[src/rtl/fuel_tank.sv]
// Rally-game fuel reservoir: periodic burn, refuel pickups, low-fuel lamp and sticky time-out.
// Optional build macro FUEL_BLINK_EN makes low_fuel blink with half-period BLINK_TICKS.
module fuel_tank #(
    parameter int unsigned FUEL_MAX       = 96,
    parameter int unsigned LVL_W          = 7,
    parameter int unsigned TICKS_PER_UNIT = 12500000,
    parameter int unsigned CNT_W          = 24,
    parameter int unsigned REFILL_AMT     = 24,
    parameter int unsigned LOW_THRESH     = 16,
    parameter int unsigned BLINK_TICKS    = 12500000
) (
    input  logic             clk,
    input  logic             rst,
    input  logic             start,
    input  logic             pause,
    input  logic             boost,
    input  logic             refuel,
    output logic [LVL_W-1:0] fuel_level,
    output logic             low_fuel,
    output logic             empty_pulse,
    output logic             time_out
);

    localparam int unsigned      SUM_W     = LVL_W + 1;
    localparam logic [CNT_W-1:0] TICK_LAST = CNT_W'(TICKS_PER_UNIT - 1);

    // Elaboration-time guard against parameter sets the counters or level cannot hold.
    if ((FUEL_MAX + REFILL_AMT) >> LVL_W != 0 || TICKS_PER_UNIT == 0 || BLINK_TICKS == 0
        || (TICKS_PER_UNIT - 1) >> CNT_W != 0 || (BLINK_TICKS - 1) >> CNT_W != 0) begin : g_bad_cfg
        $error("fuel_tank: parameter set does not fit LVL_W/CNT_W");
    end

    typedef enum logic [1:0] {
        IDLE  = 2'd0,
        BURN  = 2'd1,
        EMPTY = 2'd2
    } state_t;

    state_t           state;
    logic [CNT_W-1:0] tick_cnt;

    logic             burn_c;
    logic [1:0]       dec_c;
    logic [LVL_W-1:0] t_c;
    logic [SUM_W-1:0] sum_c;
    logic [LVL_W-1:0] next_lvl_c;
    logic             low_cond_c;

    // Next fuel level: burn (clamped at 0), then refuel, then saturate at FUEL_MAX.
    always_comb begin
        burn_c = (state == BURN) && !pause && (tick_cnt == TICK_LAST);
        dec_c  = 2'd0;
        if (burn_c) begin
            dec_c = boost ? 2'd2 : 2'd1;
        end
        t_c   = (fuel_level > LVL_W'(dec_c)) ? (fuel_level - LVL_W'(dec_c)) : '0;
        sum_c = SUM_W'(t_c);
        if (refuel && (state != EMPTY)) begin
            sum_c = sum_c + SUM_W'(REFILL_AMT);
        end
        next_lvl_c = (sum_c > SUM_W'(FUEL_MAX)) ? LVL_W'(FUEL_MAX) : LVL_W'(sum_c);
        low_cond_c = (next_lvl_c != '0) && (next_lvl_c <= LVL_W'(LOW_THRESH));
    end

    // Control FSM, burn-period counter, level register and empty flags.
    always_ff @(posedge clk) begin
        if (rst) begin
            state       <= IDLE;
            tick_cnt    <= '0;
            fuel_level  <= LVL_W'(FUEL_MAX);
            empty_pulse <= 1'b0;
            time_out    <= 1'b0;
        end else begin
            empty_pulse <= 1'b0;
            case (state)
                IDLE: begin
                    fuel_level <= next_lvl_c;
                    if (start) begin
                        state <= BURN;
                    end
                end
                BURN: begin
                    if (!pause) begin
                        tick_cnt <= burn_c ? '0 : tick_cnt + CNT_W'(1);
                    end
                    fuel_level <= next_lvl_c;
                    if (next_lvl_c == '0) begin
                        state       <= EMPTY;
                        time_out    <= 1'b1;
                        empty_pulse <= 1'b1;
                    end
                end
                default: begin
                    // EMPTY holds everything until reset
                end
            endcase
        end
    end

`ifdef FUEL_BLINK_EN
    localparam logic [CNT_W-1:0] BLINK_LAST = CNT_W'(BLINK_TICKS - 1);

    logic [CNT_W-1:0] blink_cnt;
    logic             low_act;

    // Blink the lamp while the low condition holds, always starting lit; free-runs through pause.
    always_ff @(posedge clk) begin
        if (rst || !low_cond_c) begin
            blink_cnt <= '0;
            low_act   <= 1'b0;
            low_fuel  <= 1'b0;
        end else if (!low_act) begin
            blink_cnt <= '0;
            low_act   <= 1'b1;
            low_fuel  <= 1'b1;
        end else if (blink_cnt == BLINK_LAST) begin
            blink_cnt <= '0;
            low_fuel  <= ~low_fuel;
        end else begin
            blink_cnt <= blink_cnt + CNT_W'(1);
        end
    end
`else
    // Steady lamp; EMPTY forces next level 0, so the lamp is dark there.
    always_ff @(posedge clk) begin
        if (rst) begin
            low_fuel <= 1'b0;
        end else begin
            low_fuel <= low_cond_c;
        end
    end
`endif

endmodule
[config.mk]
export PLATFORM = ihp-sg13g2
export DESIGN_NAME = fuel_tank
export DESIGN_NICKNAME = d
export VERILOG_FILES = /design/src/rtl/fuel_tank.sv
export SDC_FILE = /design/constraint.sdc
export NUM_CORES = 1
export LEC_CHECK = 0
export BUFFER_PORTS_ARGS = -buffer_cell sg13g2_buf_2
export CELL_PAD_IN_SITES_DETAIL_PLACEMENT = 0
export CELL_PAD_IN_SITES_GLOBAL_PLACEMENT = 1
export CORE_MARGIN = 20
export CORE_UTILIZATION = 52
export CTS_CLUSTER_DIAMETER = 30
export DETAILED_ROUTE_END_ITERATION = 6
export HOLD_SLACK_MARGIN = 0.06
export PLACE_DENSITY_LB_ADDON = 0.1
export SLEW_MARGIN = 20
export SYNTH_ARGS = -nofsm -noshare
export SYNTH_HDL_FRONTEND = slang
export SYNTH_SLANG_ARGS = --single-unit
[constraint.sdc]
create_clock -name clk -period 2.7 [get_ports clk]
set_input_delay 0 -clock clk [delete_from_list [all_inputs] [get_ports clk]]
set_output_delay 0 -clock clk [all_outputs]
set_load 0.01 [all_outputs]
==> results of run 1 <==
-- power groups by stage --
stage / Clock (mW) / Combinational, mW / Sequential [mW]
after global routing: 0.283 / 0.0403 / 0.719
final: 0.252 / 0.0353 / 0.719
after CTS: 0.263 / 0.0346 / 0.719
after detailed placement: 0 / 0.0328 / 0.728
after floorplan: 0 / 0.0236 / 0.728
after global placement: 0 / 0.0330 / 0.728
-- what timing repair did --
action	in CTS	in global routing
hold endpoints to repair	2	0
hold buffers	2	0
setup buffers	0	0
-- worst register-to-register path, delay by kind of cell, from the launching register on --
family / cells / stage delay [ns]
DFF: 1 / 0.20
buffers and inverters: 1 / 0.15
and+or+nand+nor: 7 / 1.48
AOI/OAI and AO/OA: 1 / 0.11
-- worst max path at each step --
stage               startpoint            to  slack [ns]  cells after the start
global route          state[0]      low_fuel        0.54                      9
floorplan             state[1]  tick_cnt[23]        0.95                     10
finish                state[0]  tick_cnt[23]        0.64                      9
CTS                   state[0]      low_fuel        0.68                      9
detailed placement    state[0]  tick_cnt[23]        0.69                      9
global placement      state[0]  tick_cnt[23]        0.75                      9
-- cell usage after synthesis --
| cell type | number | area [um^2] |
|---|---|---|
| sg13g2_a21o_1 | 6 | 76.2 |
| sg13g2_a21oi_1 | 14 | 127 |
| sg13g2_a221oi_1 | 4 | 58.1 |
| sg13g2_a22oi_1 | 2 | 21.7 |
| sg13g2_and2_1 | 8 | 72.6 |
| sg13g2_and3_1 | 3 | 38.1 |
| sg13g2_and3_2 | 1 | 12.7 |
| sg13g2_and4_1 | 7 | 102 |
| sg13g2_and4_2 | 1 | 16.3 |
| sg13g2_buf_1 | 12 | 87.1 |
| sg13g2_buf_16 | 1 | 45.4 |
| sg13g2_buf_8 | 1 | 23.6 |
| sg13g2_dfrbpq_1 | 36 | 1760 |
| sg13g2_inv_1 | 12 | 65.3 |
| sg13g2_mux2_1 | 5 | 90.7 |
| sg13g2_nand2_1 | 25 | 181 |
| sg13g2_nand2b_1 | 5 | 45.4 |
| sg13g2_nand3_1 | 15 | 136 |
| sg13g2_nand3b_1 | 2 | 25.4 |
| sg13g2_nand4_1 | 14 | 152 |
| sg13g2_nor2_1 | 38 | 276 |
| sg13g2_nor2_2 | 1 | 10.9 |
| sg13g2_nor2b_1 | 5 | 45.4 |
| sg13g2_nor2b_2 | 1 | 12.7 |
| sg13g2_nor3_1 | 10 | 90.7 |
| sg13g2_nor3_2 | 1 | 16.3 |
| sg13g2_nor4_1 | 9 | 98.0 |
| sg13g2_nor4_2 | 1 | 21.8 |
| sg13g2_o21ai_1 | 17 | 154 |
| sg13g2_or2_1 | 7 | 63.5 |
| sg13g2_or3_1 | 3 | 38.1 |
| sg13g2_or4_1 | 2 | 29.0 |
| sg13g2_tiehi | 1 | 7.26 |
| sg13g2_xnor2_1 | 10 | 145 |
| sg13g2_xor2_1 | 14 | 203 |
-- layout make-up --
class,instances,area [um^2]
Sequential cell,36,1760
Timing Repair Buffer,33,285
Clock buffer,9,131
Tie cell,36,261
Inverter,12,65.3
Multi-Input combinational cell,231,2360
Clock inverter,4,21.8
Fill cell,455,3040
-- logic make-up after synthesis --
logic type	share of synthesized area
and+or+nand+nor	0.341
buffers and inverters	0.0509
muxes	0.0208
DFF	0.405
other	0.00167
xor gates and xnor gates	0.0800
AOI/OAI and AO/OA	0.100
-- per-layer routing --
| metal | routed length [um] | share of wire | global-route usage | vias to the layer above |
|---|---|---|---|---|
| Metal3 | 3160 | 0.40 | 0.0945 | 80 |
| Metal2 | 4330 | 0.55 | 0.184 | 997 |
| Metal5 | 0 | 0 | 0 | - |
| Metal1 | - | - | - | 1157 |
| Metal4 | 403 | 0.051 | 0 | 0 |
-- sequential cells by signal (all words and copies together), names as in the netlist --
signal,cells
empty_pulse,1
state,2
low_fuel,1
tick_cnt,24
time_out,1
fuel_level,7
-- stage by stage --
stage	hold slack, ns	util	power, mW
CTS	0.0742	0.616	1.02
global route	0.104	0.616	1.04
floorplan	0.154	-	0.751
detailed placement	0.230	0.593	0.761
finish	0.0899	0.616	1.01
global placement	0.229	0.593	0.761
-- layout by cell type, fill, tap and decap left out, types with 3 or more instances in the layout --
| master | count |
|---|---|
| sg13g2_mux2_1 | 5 |
| sg13g2_a221oi_1 | 4 |
| sg13g2_buf_1 | 16 |
| sg13g2_and3_1 | 3 |
| sg13g2_or2_1 | 7 |
| sg13g2_or3_1 | 3 |
| sg13g2_nor3_1 | 10 |
| sg13g2_xnor2_1 | 10 |
| sg13g2_xor2_1 | 14 |
| sg13g2_a21o_1 | 6 |
| sg13g2_and2_1 | 8 |
| sg13g2_nand2b_1 | 5 |
| sg13g2_o21ai_1 | 17 |
| sg13g2_nor2b_1 | 5 |
| sg13g2_buf_2 | 15 |
| sg13g2_nand2_1 | 25 |
| sg13g2_buf_4 | 9 |
| sg13g2_and4_1 | 7 |
| sg13g2_tiehi | 36 |
| sg13g2_a21oi_1 | 14 |
| sg13g2_nand3_1 | 15 |
| sg13g2_nor2_1 | 38 |
| sg13g2_nor4_1 | 9 |
| sg13g2_inv_1 | 16 |
| sg13g2_nand4_1 | 14 |
| sg13g2_dfrbpq_1 | 36 |
==> run_summary.xml, run 1 <==
<?xml version="1.0" encoding="UTF-8"?>
<metrics>
  <group name="status">
    <metric name="status" unit="">finished clean</metric>
  </group>
  <group name="cells_and_area">
    <metric name="synthToLayoutAreaGrowth" unit="%">12.3</metric>
    <metric name="fin_area" unit="mm^2">0.00489</metric>
    <metric name="diodes" unit="">0</metric>
    <metric name="finalNonFillerCells" unit="">361</metric>
    <metric name="post_route_cells_drive_above_1_share" unit="">0.0831</metric>
    <metric name="layout.nets" unit="">365</metric>
  </group>
  <group name="clock_network">
    <metric name="clock_tree.root_cell" unit="">sg13g2_buf_4</metric>
    <metric name="tritoncts" unit="">built</metric>
    <metric name="max_buffers_root_to_sink" unit="">2</metric>
    <metric name="post_cts.resized_instances" unit="">0</metric>
    <metric name="path_clk_slew" unit="ns">0.04</metric>
    <metric name="numClockSinks" unit="">36</metric>
    <metric name="cts-buffers-inserted" unit="">9</metric>
    <metric name="h-tree-depth" unit="">3</metric>
    <metric name="clock_latency_reported_for_the_late_side_of_the_worst_skew_pair" unit="ns">0.22</metric>
  </group>
  <group name="placed_design">
    <metric name="place_hpwl" unit="um">6120</metric>
    <metric name="gp_congestion" unit="">0.468</metric>
    <metric name="portbufs" unit="">15</metric>
    <metric name="place_area" unit="mm^2">0.00470</metric>
    <metric name="place_ws" unit="ns">0.692</metric>
    <metric name="numPlacedInstances" unit="">346</metric>
  </group>
  <group name="sta">
    <metric name="final-setup-viol-count" unit="">0</metric>
    <metric name="max_freq" unit="MHz">486</metric>
    <metric name="timing.final.crit_share" unit="">0.762</metric>
    <metric name="setup_total_negative_slack" unit="ns">0</metric>
    <metric name="worstMarginPinSlew" unit="ns">0.364</metric>
    <metric name="finalMaxSlewViolations" unit="">0</metric>
    <metric name="relative_slew_slack" unit="">0.855</metric>
    <metric name="period_needed" unit="ns">2.06</metric>
    <metric name="fanout_violations" unit="">0</metric>
    <metric name="rsz0062_at_grt" unit="">false</metric>
    <metric name="finalHoldViolCount" unit="">0</metric>
    <metric name="setup_ws" unit="ns">0.643</metric>
    <metric name="finalClockSkew" unit="ns">0.00504</metric>
  </group>
  <group name="floorplan">
    <metric name="total_die_area" unit="mm^2">0.0173</metric>
    <metric name="initial_utilization" unit="">0.549</metric>
    <metric name="die_width" unit="um">131</metric>
    <metric name="core-area" unit="mm^2">0.00793</metric>
    <metric name="tap-cell-count" unit="">0</metric>
    <metric name="floorplan.die.height" unit="um">131</metric>
    <metric name="boundaryPins" unit="">16</metric>
    <metric name="core.rowCount" unit="">23</metric>
  </group>
  <group name="setup_path">
    <metric name="worst_ep_required_time" unit="ns">2.81</metric>
    <metric name="crit_family" unit="">simple AND/OR/NAND/NOR gates</metric>
    <metric name="worst_setup_path_end_kind" unit="">register</metric>
    <metric name="critical_path.slowest_cell" unit="">sg13g2_and4_2</metric>
    <metric name="worstSetupPathType" unit="">reg -&gt; reg</metric>
    <metric name="regToRegSetupSlack" unit="ns">0.64</metric>
    <metric name="critical_path.startpoint_type" unit="">register</metric>
    <metric name="crit_chain" unit="">nor2b_2 -&gt; and4_1 -&gt; buf_1 -&gt; and4_2 -&gt; nand4_1 -&gt; nor3_2 -&gt; nand4_1 -&gt; nor4_1 -&gt; a21o_1</metric>
    <metric name="critical-path-top-cell-by-count" unit="">sg13g2_nand4_1</metric>
    <metric name="r2r_end" unit="">tick_cnt[23]</metric>
    <metric name="crit_buf_inv" unit="">1</metric>
    <metric name="worst_r2r_path_depth" unit="">9</metric>
    <metric name="path_max_fanout" unit="">7</metric>
    <metric name="maximum_single_stage_delay_on_the_critical_path" unit="ns">0.25</metric>
    <metric name="crit_arrival" unit="ns">2.17</metric>
    <metric name="worst_r2r_startpoint" unit="">state[0]</metric>
  </group>
  <group name="global_routing">
    <metric name="grt_pass1_vias" unit="">2216</metric>
    <metric name="grt_start_max_net_pins" unit="">9</metric>
    <metric name="grt_pass1_wl" unit="um">13300</metric>
    <metric name="antenna_found_initial" unit="">0</metric>
    <metric name="gr-usage-all-layers" unit="">0.0668</metric>
    <metric name="grt.overflow.total" unit="">0</metric>
  </group>
  <group name="pwr">
    <metric name="switching_share" unit="">0.149</metric>
    <metric name="power_density" unit="mW/mm^2">206</metric>
    <metric name="ir_worst_vdd" unit="uV">2080</metric>
    <metric name="sequential_fraction_of_design_power" unit="">0.715</metric>
    <metric name="leakagePower" unit="nW">202</metric>
    <metric name="total_switching_power" unit="mW">0.150</metric>
    <metric name="power.share.combinational" unit="">0.035</metric>
    <metric name="share_clk_of_total_power" unit="">0.250</metric>
    <metric name="intPower" unit="mW">0.857</metric>
  </group>
  <group name="synth">
    <metric name="yosys.cell_types.count" unit="">35</metric>
    <metric name="ys.warnings.count" unit="">1</metric>
    <metric name="postSynthRegisterBits" unit="">36</metric>
    <metric name="post_synth_inst_count" unit="">294</metric>
    <metric name="avgSynthCellArea" unit="um^2">14.8</metric>
    <metric name="yosysSeqAreaShare" unit="">0.405</metric>
    <metric name="mappedNetlistArea" unit="mm^2">0.00435</metric>
  </group>
  <group name="min_path">
    <metric name="worstHoldPathCells" unit="">5</metric>
    <metric name="timing.hold.worst.class" unit="">in -&gt; reg</metric>
    <metric name="worst_hold_path.endpoint" unit="">tick_cnt[0]</metric>
    <metric name="hold_path.startpoint" unit="">pause</metric>
  </group>
  <group name="drt">
    <metric name="initialDrtViolationCount" unit="">145</metric>
    <metric name="firstDrtPassIters" unit="">4</metric>
    <metric name="drt.antenna.violating_nets" unit="">0</metric>
    <metric name="vias" unit="">2234</metric>
    <metric name="detail_route.wirelength" unit="um">7890</metric>
    <metric name="post-route-drc-count" unit="">0</metric>
    <metric name="routedWlPerCell" unit="um">21.9</metric>
    <metric name="route.detailed.vias_per_inst" unit="">6.19</metric>
  </group>
  <group name="run">
    <metric name="max-cap-violations" unit="">0</metric>
  </group>
</metrics>
Note: power is estimated with default switching activity, not from simulation.
==> run 2: changes to the inputs <==
- CORE_UTILIZATION: 52 -> 44
- clock period: 2.7 -> 1.85 ns (I/O delays scaled with it)
==> run 2 against run 1 <==
  * Clock skew grew 0.00073 ns
  * Sequential share of layout area shrank 1.8 points
  * Highest routed layer unchanged
  * Flip-flop and latch count is the same
  * Register-to-register slack lost 0.59 ns
==> run_summary.xml, run 2 (synthesized netlist as in run 1, its figures left out) <==
<?xml version="1.0" encoding="UTF-8"?>
<metrics>
  <group name="drt">
    <metric name="initialDrtViolationCount" unit="">124</metric>
    <metric name="routedWlPerCell" unit="um">21.7</metric>
    <metric name="detail_route.wirelength" unit="um">8410</metric>
    <metric name="route.detailed.vias_per_inst" unit="">5.89</metric>
    <metric name="vias" unit="">2286</metric>
    <metric name="firstDrtPassIters" unit="">4</metric>
    <metric name="drt.antenna.violating_nets" unit="">0</metric>
    <metric name="post-route-drc-count" unit="">0</metric>
  </group>
  <group name="setup_path">
    <metric name="critical_path.startpoint_type" unit="">register</metric>
    <metric name="worst_r2r_path_depth" unit="">11</metric>
    <metric name="worst_r2r_startpoint" unit="">tick_cnt[8]</metric>
    <metric name="maximum_single_stage_delay_on_the_critical_path" unit="ns">0.21</metric>
    <metric name="r2r_end" unit="">low_fuel</metric>
    <metric name="worstSetupPathType" unit="">reg -&gt; reg</metric>
    <metric name="crit_arrival" unit="ns">1.91</metric>
    <metric name="regToRegSetupSlack" unit="ns">0.05</metric>
    <metric name="worst_ep_required_time" unit="ns">1.96</metric>
    <metric name="timing.critical_path.from" unit="">tick_cnt[8]</metric>
    <metric name="crit_chain" unit="">or4_1 -&gt; nor4_2 -&gt; buf_1 -&gt; buf_1 -&gt; nand4_1 -&gt; buf_2 -&gt; nor3_1 -&gt; o21ai_1 -&gt; a21o_1 -&gt; a21o_1 -&gt; mux2_1</metric>
    <metric name="path_max_fanout" unit="">4</metric>
    <metric name="critical_path.slowest_cell" unit="">sg13g2_or4_1</metric>
    <metric name="worst_setup_path_end_kind" unit="">register</metric>
  </group>
  <group name="min_path">
    <metric name="hold_path.startpoint" unit="">pause</metric>
    <metric name="timing.hold.worst.class" unit="">in -&gt; reg</metric>
    <metric name="worstHoldPathCells" unit="">5</metric>
    <metric name="worst_hold_path.endpoint" unit="">tick_cnt[0]</metric>
  </group>
  <group name="clock_network">
    <metric name="max_buffers_root_to_sink" unit="">2</metric>
    <metric name="tritoncts" unit="">built</metric>
    <metric name="clock_latency_reported_for_the_late_side_of_the_worst_skew_pair" unit="ns">0.23</metric>
    <metric name="numClockSinks" unit="">36</metric>
    <metric name="clock_tree.root_cell" unit="">sg13g2_buf_4</metric>
    <metric name="cts-buffers-inserted" unit="">9</metric>
    <metric name="path_clk_slew" unit="ns">0.05</metric>
    <metric name="h-tree-depth" unit="">3</metric>
  </group>
  <group name="cells_and_area">
    <metric name="seqCellArea" unit="mm^2">0.00177</metric>
    <metric name="final_cell_mix" unit="">sg13g2_nor2_1, sg13g2_buf_1, sg13g2_tiehi, sg13g2_dfrbpq_1, sg13g2_nand2_1</metric>
    <metric name="post_route_cells_drive_above_1_share" unit="">0.106</metric>
    <metric name="biggestRegsByFlops" unit="">tick_cnt x24, fuel_level x7, state x2</metric>
    <metric name="final_layout_fill_cell_count" unit="">550</metric>
    <metric name="layout.nets" unit="">392</metric>
    <metric name="fin_area" unit="mm^2">0.00515</metric>
    <metric name="largest_reg_flops" unit="">24</metric>
    <metric name="top_register" unit="">tick_cnt</metric>
    <metric name="diodes" unit="">0</metric>
    <metric name="synthToLayoutAreaGrowth" unit="%">18.3</metric>
    <metric name="multiInputGateArea" unit="mm^2">0.00239</metric>
  </group>
  <group name="sta">
    <metric name="worstMarginPinSlew" unit="ns">0.282</metric>
    <metric name="finalClockSkew" unit="ns">0.00577</metric>
    <metric name="max_freq" unit="MHz">555</metric>
    <metric name="fanout_violations" unit="">0</metric>
    <metric name="setup_ws" unit="ns">0.0495</metric>
    <metric name="period_needed" unit="ns">1.80</metric>
    <metric name="relative_slew_slack" unit="">0.887</metric>
    <metric name="timing.final.crit_share" unit="">0.973</metric>
    <metric name="final-setup-viol-count" unit="">0</metric>
    <metric name="worst_hold_slack_across_all_endpoints" unit="ns">0.0705</metric>
    <metric name="finalHoldViolCount" unit="">0</metric>
    <metric name="finalMaxSlewViolations" unit="">0</metric>
  </group>
  <group name="pwr">
    <metric name="leakagePower" unit="nW">277</metric>
    <metric name="power_density" unit="mW/mm^2">289</metric>
    <metric name="ir_worst_vdd" unit="uV">4380</metric>
    <metric name="post-layout-total-power" unit="mW">1.49</metric>
  </group>
  <group name="placed_design">
    <metric name="place_hpwl" unit="um">6390</metric>
    <metric name="portbufs" unit="">15</metric>
    <metric name="place_area" unit="mm^2">0.00478</metric>
    <metric name="gp_congestion" unit="">0.478</metric>
    <metric name="place_ws" unit="ns">0.0568</metric>
  </group>
  <group name="global_routing">
    <metric name="grt.overflow.total" unit="">0</metric>
    <metric name="gr-usage-all-layers" unit="">0.0599</metric>
    <metric name="grt_pass1_vias" unit="">2167</metric>
    <metric name="grt_start_max_net_pins" unit="">9</metric>
    <metric name="antenna_found_initial" unit="">0</metric>
    <metric name="grt_pass1_wl" unit="um">13000</metric>
  </group>
  <group name="run">
    <metric name="max-cap-violations" unit="">0</metric>
  </group>
  <group name="floorplan">
    <metric name="floorplan.die.height" unit="um">139</metric>
    <metric name="total_die_area" unit="mm^2">0.0194</metric>
    <metric name="core.rowCount" unit="">25</metric>
    <metric name="initial_utilization" unit="">0.466</metric>
    <metric name="tap-cell-count" unit="">0</metric>
    <metric name="die_width" unit="um">139</metric>
    <metric name="boundaryPins" unit="">16</metric>
    <metric name="core-area" unit="mm^2">0.00934</metric>
  </group>
  <group name="status">
    <metric name="status" unit="">finished clean</metric>
  </group>
</metrics>
run 2: cell count changes in the layout (fill, tap and decap cells not counted), sizes merged:
cell | previous run | this run
buf | 40 | 66
dlygate4sd3 | 2 | 3
run 2: cell type report:
cell class	count	share of cell area
Clock buffer	9	0.0254
Clock inverter	4	0.00423
Inverter	12	0.0127
Multi-Input combinational cell	231	0.464
Sequential cell	36	0.343
Tie cell	36	0.0507
Timing Repair Buffer	60	0.0994
run 2: metal layers:
layer	share of wire	vias up	global-route usage	wire, um
Metal3	0.49	57	0.106	4080
Metal4	0.037	0	0.000959	313
Metal2	0.48	1016	0.136	4010
Metal5	0	-	0	0
Metal1	-	1213	-	-
run 2: how the worst max path moves through the flow:
stage                               to  slack (ns)  cells past startpoint
after detailed placement      state[1]        0.06                      9
after floorplan           tick_cnt[23]        0.10                     10
after global routing          low_fuel       -0.02                     11
after global placement        state[1]        0.07                      9
final                         low_fuel        0.05                     11
after CTS                     state[1]        0.03                      9
run 2: worst max-delay path: cells and delay by family, from the launching register on:
family / cells / cell delay, ns
AO/OA/AOI/OAI: 3 / 0.37
multiplexers: 1 / 0.15
buffers and inverters: 3 / 0.33
flip-flops: 1 / 0.20
AND/OR/NAND/NOR: 4 / 0.64
run 2: power by group:
group	switching, mW	internal (mW)	total [mW]
Clock	0.200	0.185	0.385
Sequential	0.00169	1.05	1.05
Combinational	0.0346	0.0200	0.0546
run 2: timing repair:
item | 4_1_cts | 5_1_grt
gates resized for setup | 0 | 11
hold endpoints to repair | 4 | 0
setup endpoints to repair | 0 | 10
setup buffers | 0 | 16
hold buffers | 3 | 0
run 2: metrics by stage:
| step | util | TNS (ns) | cells |
|---|---|---|---|
| CTS | 0.533 | 0 | 372 |
| finish | 0.551 | 0 | 388 |
| detailed placement | 0.511 | 0 | 356 |
| global placement | 0.511 | 0 | 356 |
| global route | 0.551 | -0.0346 | 388 |
| floorplan | - | 0 | 329 |
==> run 3: changes to the inputs <==
- ABC_AREA: not set -> 1
- CORE_UTILIZATION: 44 -> 42
==> run 3 against run 2 <==
  * Via count is 12% lower
  * Clock power down 4%
  * Non-clock buffer count grew 12
  * Total power is 0.65% lower
  * Critical path type unchanged
  * First-iteration DRC count shrank 7.3%
  * Critical path depth up 7
  * Cell area fell by 5.3%
  * Synthesized area fell by 14%
  * Clock-buffer cell count is the same
==> run_summary.xml, run 3 <==
<?xml version="1.0" encoding="UTF-8"?>
<metrics>
  <group name="clock_network">
    <metric name="h-tree-depth" unit="">3</metric>
    <metric name="cts-buffers-inserted" unit="">9</metric>
    <metric name="path_clk_slew" unit="ns">0.04</metric>
    <metric name="max_buffers_root_to_sink" unit="">2</metric>
    <metric name="tritoncts" unit="">built</metric>
    <metric name="numClockSinks" unit="">36</metric>
    <metric name="clock_latency_reported_for_the_late_side_of_the_worst_skew_pair" unit="ns">0.22</metric>
    <metric name="clock_tree.root_cell" unit="">sg13g2_buf_4</metric>
  </group>
  <group name="sta">
    <metric name="timing.final.crit_share" unit="">0.992</metric>
    <metric name="relative_slew_slack" unit="">0.902</metric>
    <metric name="rsz0062_at_grt" unit="">true</metric>
    <metric name="max_freq" unit="MHz">545</metric>
    <metric name="finalMaxSlewViolations" unit="">0</metric>
    <metric name="finalClockSkew" unit="ns">0.00696</metric>
    <metric name="worstMarginPinSlew" unit="ns">0.246</metric>
    <metric name="setup_ws" unit="ns">0.0149</metric>
    <metric name="fanout_violations" unit="">0</metric>
    <metric name="period_needed" unit="ns">1.84</metric>
    <metric name="finalHoldViolCount" unit="">0</metric>
    <metric name="final-setup-viol-count" unit="">0</metric>
  </group>
  <group name="placed_design">
    <metric name="place_hpwl" unit="um">5090</metric>
    <metric name="portbufs" unit="">15</metric>
    <metric name="place_ws" unit="ns">-0.0664</metric>
    <metric name="place_area" unit="mm^2">0.00433</metric>
    <metric name="gp_congestion" unit="">0.469</metric>
    <metric name="numPlacedInstances" unit="">360</metric>
  </group>
  <group name="floorplan">
    <metric name="total_die_area" unit="mm^2">0.0181</metric>
    <metric name="die_width" unit="um">135</metric>
    <metric name="tap-cell-count" unit="">0</metric>
    <metric name="core-area" unit="mm^2">0.00853</metric>
    <metric name="boundaryPins" unit="">16</metric>
    <metric name="core.rowCount" unit="">24</metric>
    <metric name="initial_utilization" unit="">0.441</metric>
    <metric name="floorplan.die.height" unit="um">135</metric>
  </group>
  <group name="min_path">
    <metric name="hold_path.startpoint" unit="">refuel</metric>
    <metric name="timing.hold.worst.class" unit="">in -&gt; reg</metric>
  </group>
  <group name="drt">
    <metric name="drt.antenna.violating_nets" unit="">0</metric>
    <metric name="post-route-drc-count" unit="">0</metric>
    <metric name="metal3RoutedLength" unit="um">3190</metric>
    <metric name="detail_route.wirelength" unit="um">6870</metric>
    <metric name="firstDrtPassIters" unit="">4</metric>
    <metric name="routedWlPerCell" unit="um">17.0</metric>
    <metric name="wl_metal2" unit="um">3550</metric>
    <metric name="vias" unit="">2017</metric>
    <metric name="initialDrtViolationCount" unit="">115</metric>
    <metric name="route.detailed.vias_per_inst" unit="">4.99</metric>
    <metric name="detailroute.wirelength.metal4" unit="um">133</metric>
  </group>
  <group name="cells_and_area">
    <metric name="top_register" unit="">tick_cnt</metric>
    <metric name="biggestRegsByFlops" unit="">tick_cnt x24, fuel_level x7, state x2</metric>
    <metric name="final_common_cell" unit="">sg13g2_buf_1</metric>
    <metric name="fin_area" unit="mm^2">0.00488</metric>
    <metric name="largest_reg_flops" unit="">24</metric>
    <metric name="layout.nets" unit="">408</metric>
    <metric name="post_route_cells_drive_above_1_share" unit="">0.215</metric>
    <metric name="finalNonFillerCells" unit="">404</metric>
    <metric name="synthToLayoutAreaGrowth" unit="%">29.6</metric>
    <metric name="final_layout_fill_cell_count" unit="">520</metric>
    <metric name="diodes" unit="">0</metric>
    <metric name="final_cell_mix" unit="">sg13g2_buf_1, sg13g2_inv_1, sg13g2_nor2_1, sg13g2_nand2_1, sg13g2_tiehi</metric>
  </group>
  <group name="pwr">
    <metric name="power.share.combinational" unit="">0.037</metric>
    <metric name="sequential_fraction_of_design_power" unit="">0.712</metric>
    <metric name="intPower" unit="mW">1.26</metric>
    <metric name="leakagePower" unit="nW">241</metric>
    <metric name="switching_share" unit="">0.150</metric>
    <metric name="share_clk_of_total_power" unit="">0.251</metric>
    <metric name="power_density" unit="mW/mm^2">303</metric>
    <metric name="ir_worst_vdd" unit="uV">3150</metric>
    <metric name="total_switching_power" unit="mW">0.222</metric>
  </group>
  <group name="synth">
    <metric name="ys.warnings.count" unit="">1</metric>
    <metric name="yosys.cell_types.count" unit="">25</metric>
    <metric name="synthMostInstantiatedCell" unit="">sg13g2_nand2_1</metric>
    <metric name="post_synth_inst_count" unit="">286</metric>
    <metric name="synthDominantAreaCellType" unit="">sg13g2_dfrbpq_1</metric>
    <metric name="synth_common_cells" unit="">sg13g2_nand2_1, sg13g2_nor2_1, sg13g2_inv_1</metric>
    <metric name="mappedNetlistArea" unit="mm^2">0.00376</metric>
    <metric name="synth_top_area_frac" unit="">0.469</metric>
    <metric name="synth_top_flop_cell" unit="">sg13g2_dfrbpq_1</metric>
    <metric name="yosysSeqAreaShare" unit="">0.469</metric>
    <metric name="postSynthRegisterBits" unit="">36</metric>
    <metric name="synth_top_cells_by_area" unit="">sg13g2_dfrbpq_1, sg13g2_nand2_1, sg13g2_nor2_1</metric>
    <metric name="avgSynthCellArea" unit="um^2">13.2</metric>
  </group>
  <group name="setup_path">
    <metric name="path_max_fanout" unit="">5</metric>
    <metric name="timing.critical_path.from" unit="">state[0]</metric>
    <metric name="worst_setup_path_end_kind" unit="">register</metric>
    <metric name="regToRegSetupSlack" unit="ns">0.01</metric>
    <metric name="worstSetupPathType" unit="">reg -&gt; reg</metric>
    <metric name="worst_ep_required_time" unit="ns">1.95</metric>
    <metric name="crit_arrival" unit="ns">1.93</metric>
    <metric name="critical_path.startpoint_type" unit="">register</metric>
    <metric name="worst_r2r_startpoint" unit="">state[0]</metric>
  </group>
  <group name="global_routing">
    <metric name="grt_pass1_vias" unit="">2036</metric>
    <metric name="grt_start_max_net_pins" unit="">9</metric>
    <metric name="grt_pass1_wl" unit="um">10900</metric>
    <metric name="antenna_found_initial" unit="">0</metric>
    <metric name="gr-usage-all-layers" unit="">0.0532</metric>
    <metric name="grt.overflow.total" unit="">0</metric>
  </group>
  <group name="run">
    <metric name="max-cap-violations" unit="">0</metric>
  </group>
  <group name="status">
    <metric name="status" unit="">finished clean</metric>
  </group>
</metrics>
run 3: cell count changes after synthesis, moves of 7 or more:
cell / before / now
sg13g2_a21oi_1: 14 / 6
sg13g2_and4_1: 7 / 0
sg13g2_buf_1: 12 / 2
sg13g2_inv_1: 12 / 44
sg13g2_nand2_1: 25 / 54
sg13g2_nand4_1: 14 / 6
sg13g2_nor2_1: 38 / 50
sg13g2_nor3_1: 10 / 25
sg13g2_nor4_1: 9 / 1
sg13g2_o21ai_1: 17 / 6
sg13g2_or2_1: 7 / 0
sg13g2_xnor2_1: 10 / 1
sg13g2_xor2_1: 14 / 0
run 3: worst max-delay path, cell delays in order (launching register included):
cell and delay, ns:
sg13g2_dfrbpq_2 0.20, sg13g2_inv_4 0.03, sg13g2_nor2_2 0.05, sg13g2_nand2b_1 0.10, sg13g2_nor2_2 0.10, sg13g2_nand2_2 0.06, sg13g2_nor2_2 0.07, sg13g2_nand3_1 0.14
sg13g2_a21oi_2 0.17, sg13g2_nand3_1 0.14, sg13g2_nand2_1 0.07, sg13g2_nand2_2 0.07, sg13g2_nand2_2 0.05, sg13g2_nand2_2 0.06, sg13g2_nand2_2 0.05, sg13g2_nand2_2 0.07
sg13g2_o21ai_1 0.08, sg13g2_nand3_1 0.15, sg13g2_nand2_1 0.05
run 3: final timing paths:
path | endpoint | cells after the start
setup / recovery | time_out | 18
hold / removal | fuel_level[6] | 6
hold reg to reg | time_out | 2
setup reg to reg | time_out | 18
run 3: metal layers:
metal   vias to the layer above  part of all wire  track usage
Metal5                        -                 0            0
Metal4                        0             0.019            0
Metal3                       27              0.46       0.0911
Metal2                      858              0.52        0.126
Metal1                     1132                 -            -
run 3: per-stage QoR:
| step | hold slack [ns] | power [mW] | util | TNS (ns) |
|---|---|---|---|---|
| after floorplan | 0.162 | 1.09 | - | 0 |
| after global placement | 0.230 | 1.11 | 0.507 | -0.0365 |
| after detailed placement | 0.231 | 1.11 | 0.507 | -0.378 |
| after CTS | 0.187 | 1.48 | 0.547 | 0 |
| after global routing | 0.273 | 1.53 | 0.571 | -1.86 |
| final | 0.235 | 1.48 | 0.571 | 0 |
run 3: cell families after synthesis:
kind of cell              share of synthesized area
other                                       0.00193
and+or+nand+nor                               0.417
xor gates and xnor gates                    0.00386
AOI/OAI and AO/OA                            0.0386
buffers and inverters                        0.0704
DFF                                           0.469
run 3: layout make-up:
cell class	count	area (um^2)	area share
clock inverters	4	21.8	0.00447
clock buffers	9	131	0.0268
flip-flops and latches	36	1780	0.365
inverters	45	256	0.0525
repair buffers	72	582	0.119
tie cells	36	261	0.0536
multi-input cells	202	1850	0.378
run 3: timing repair:
| item | 4_1_cts | 5_1_grt |
|---|---|---|
| cloned | 0 | 0 |
| setup buffers | 12 | 21 |
| endpoints found under the setup margin | 8 | 17 |
| hold endpoints to repair | 4 | 0 |
| pin swaps | 13 | 27 |
| gates resized for setup | 15 | 30 |
| hold buffers | 3 | 0 |
run 3: power groups by stage:
stage	logic, mW	registers (mW)	clock network [mW]
after floorplan	0.0281	1.06	0
after global placement	0.0432	1.06	0
after detailed placement	0.0429	1.06	0
after CTS	0.0488	1.05	0.383
after global routing	0.0623	1.05	0.413
final	0.0554	1.05	0.371
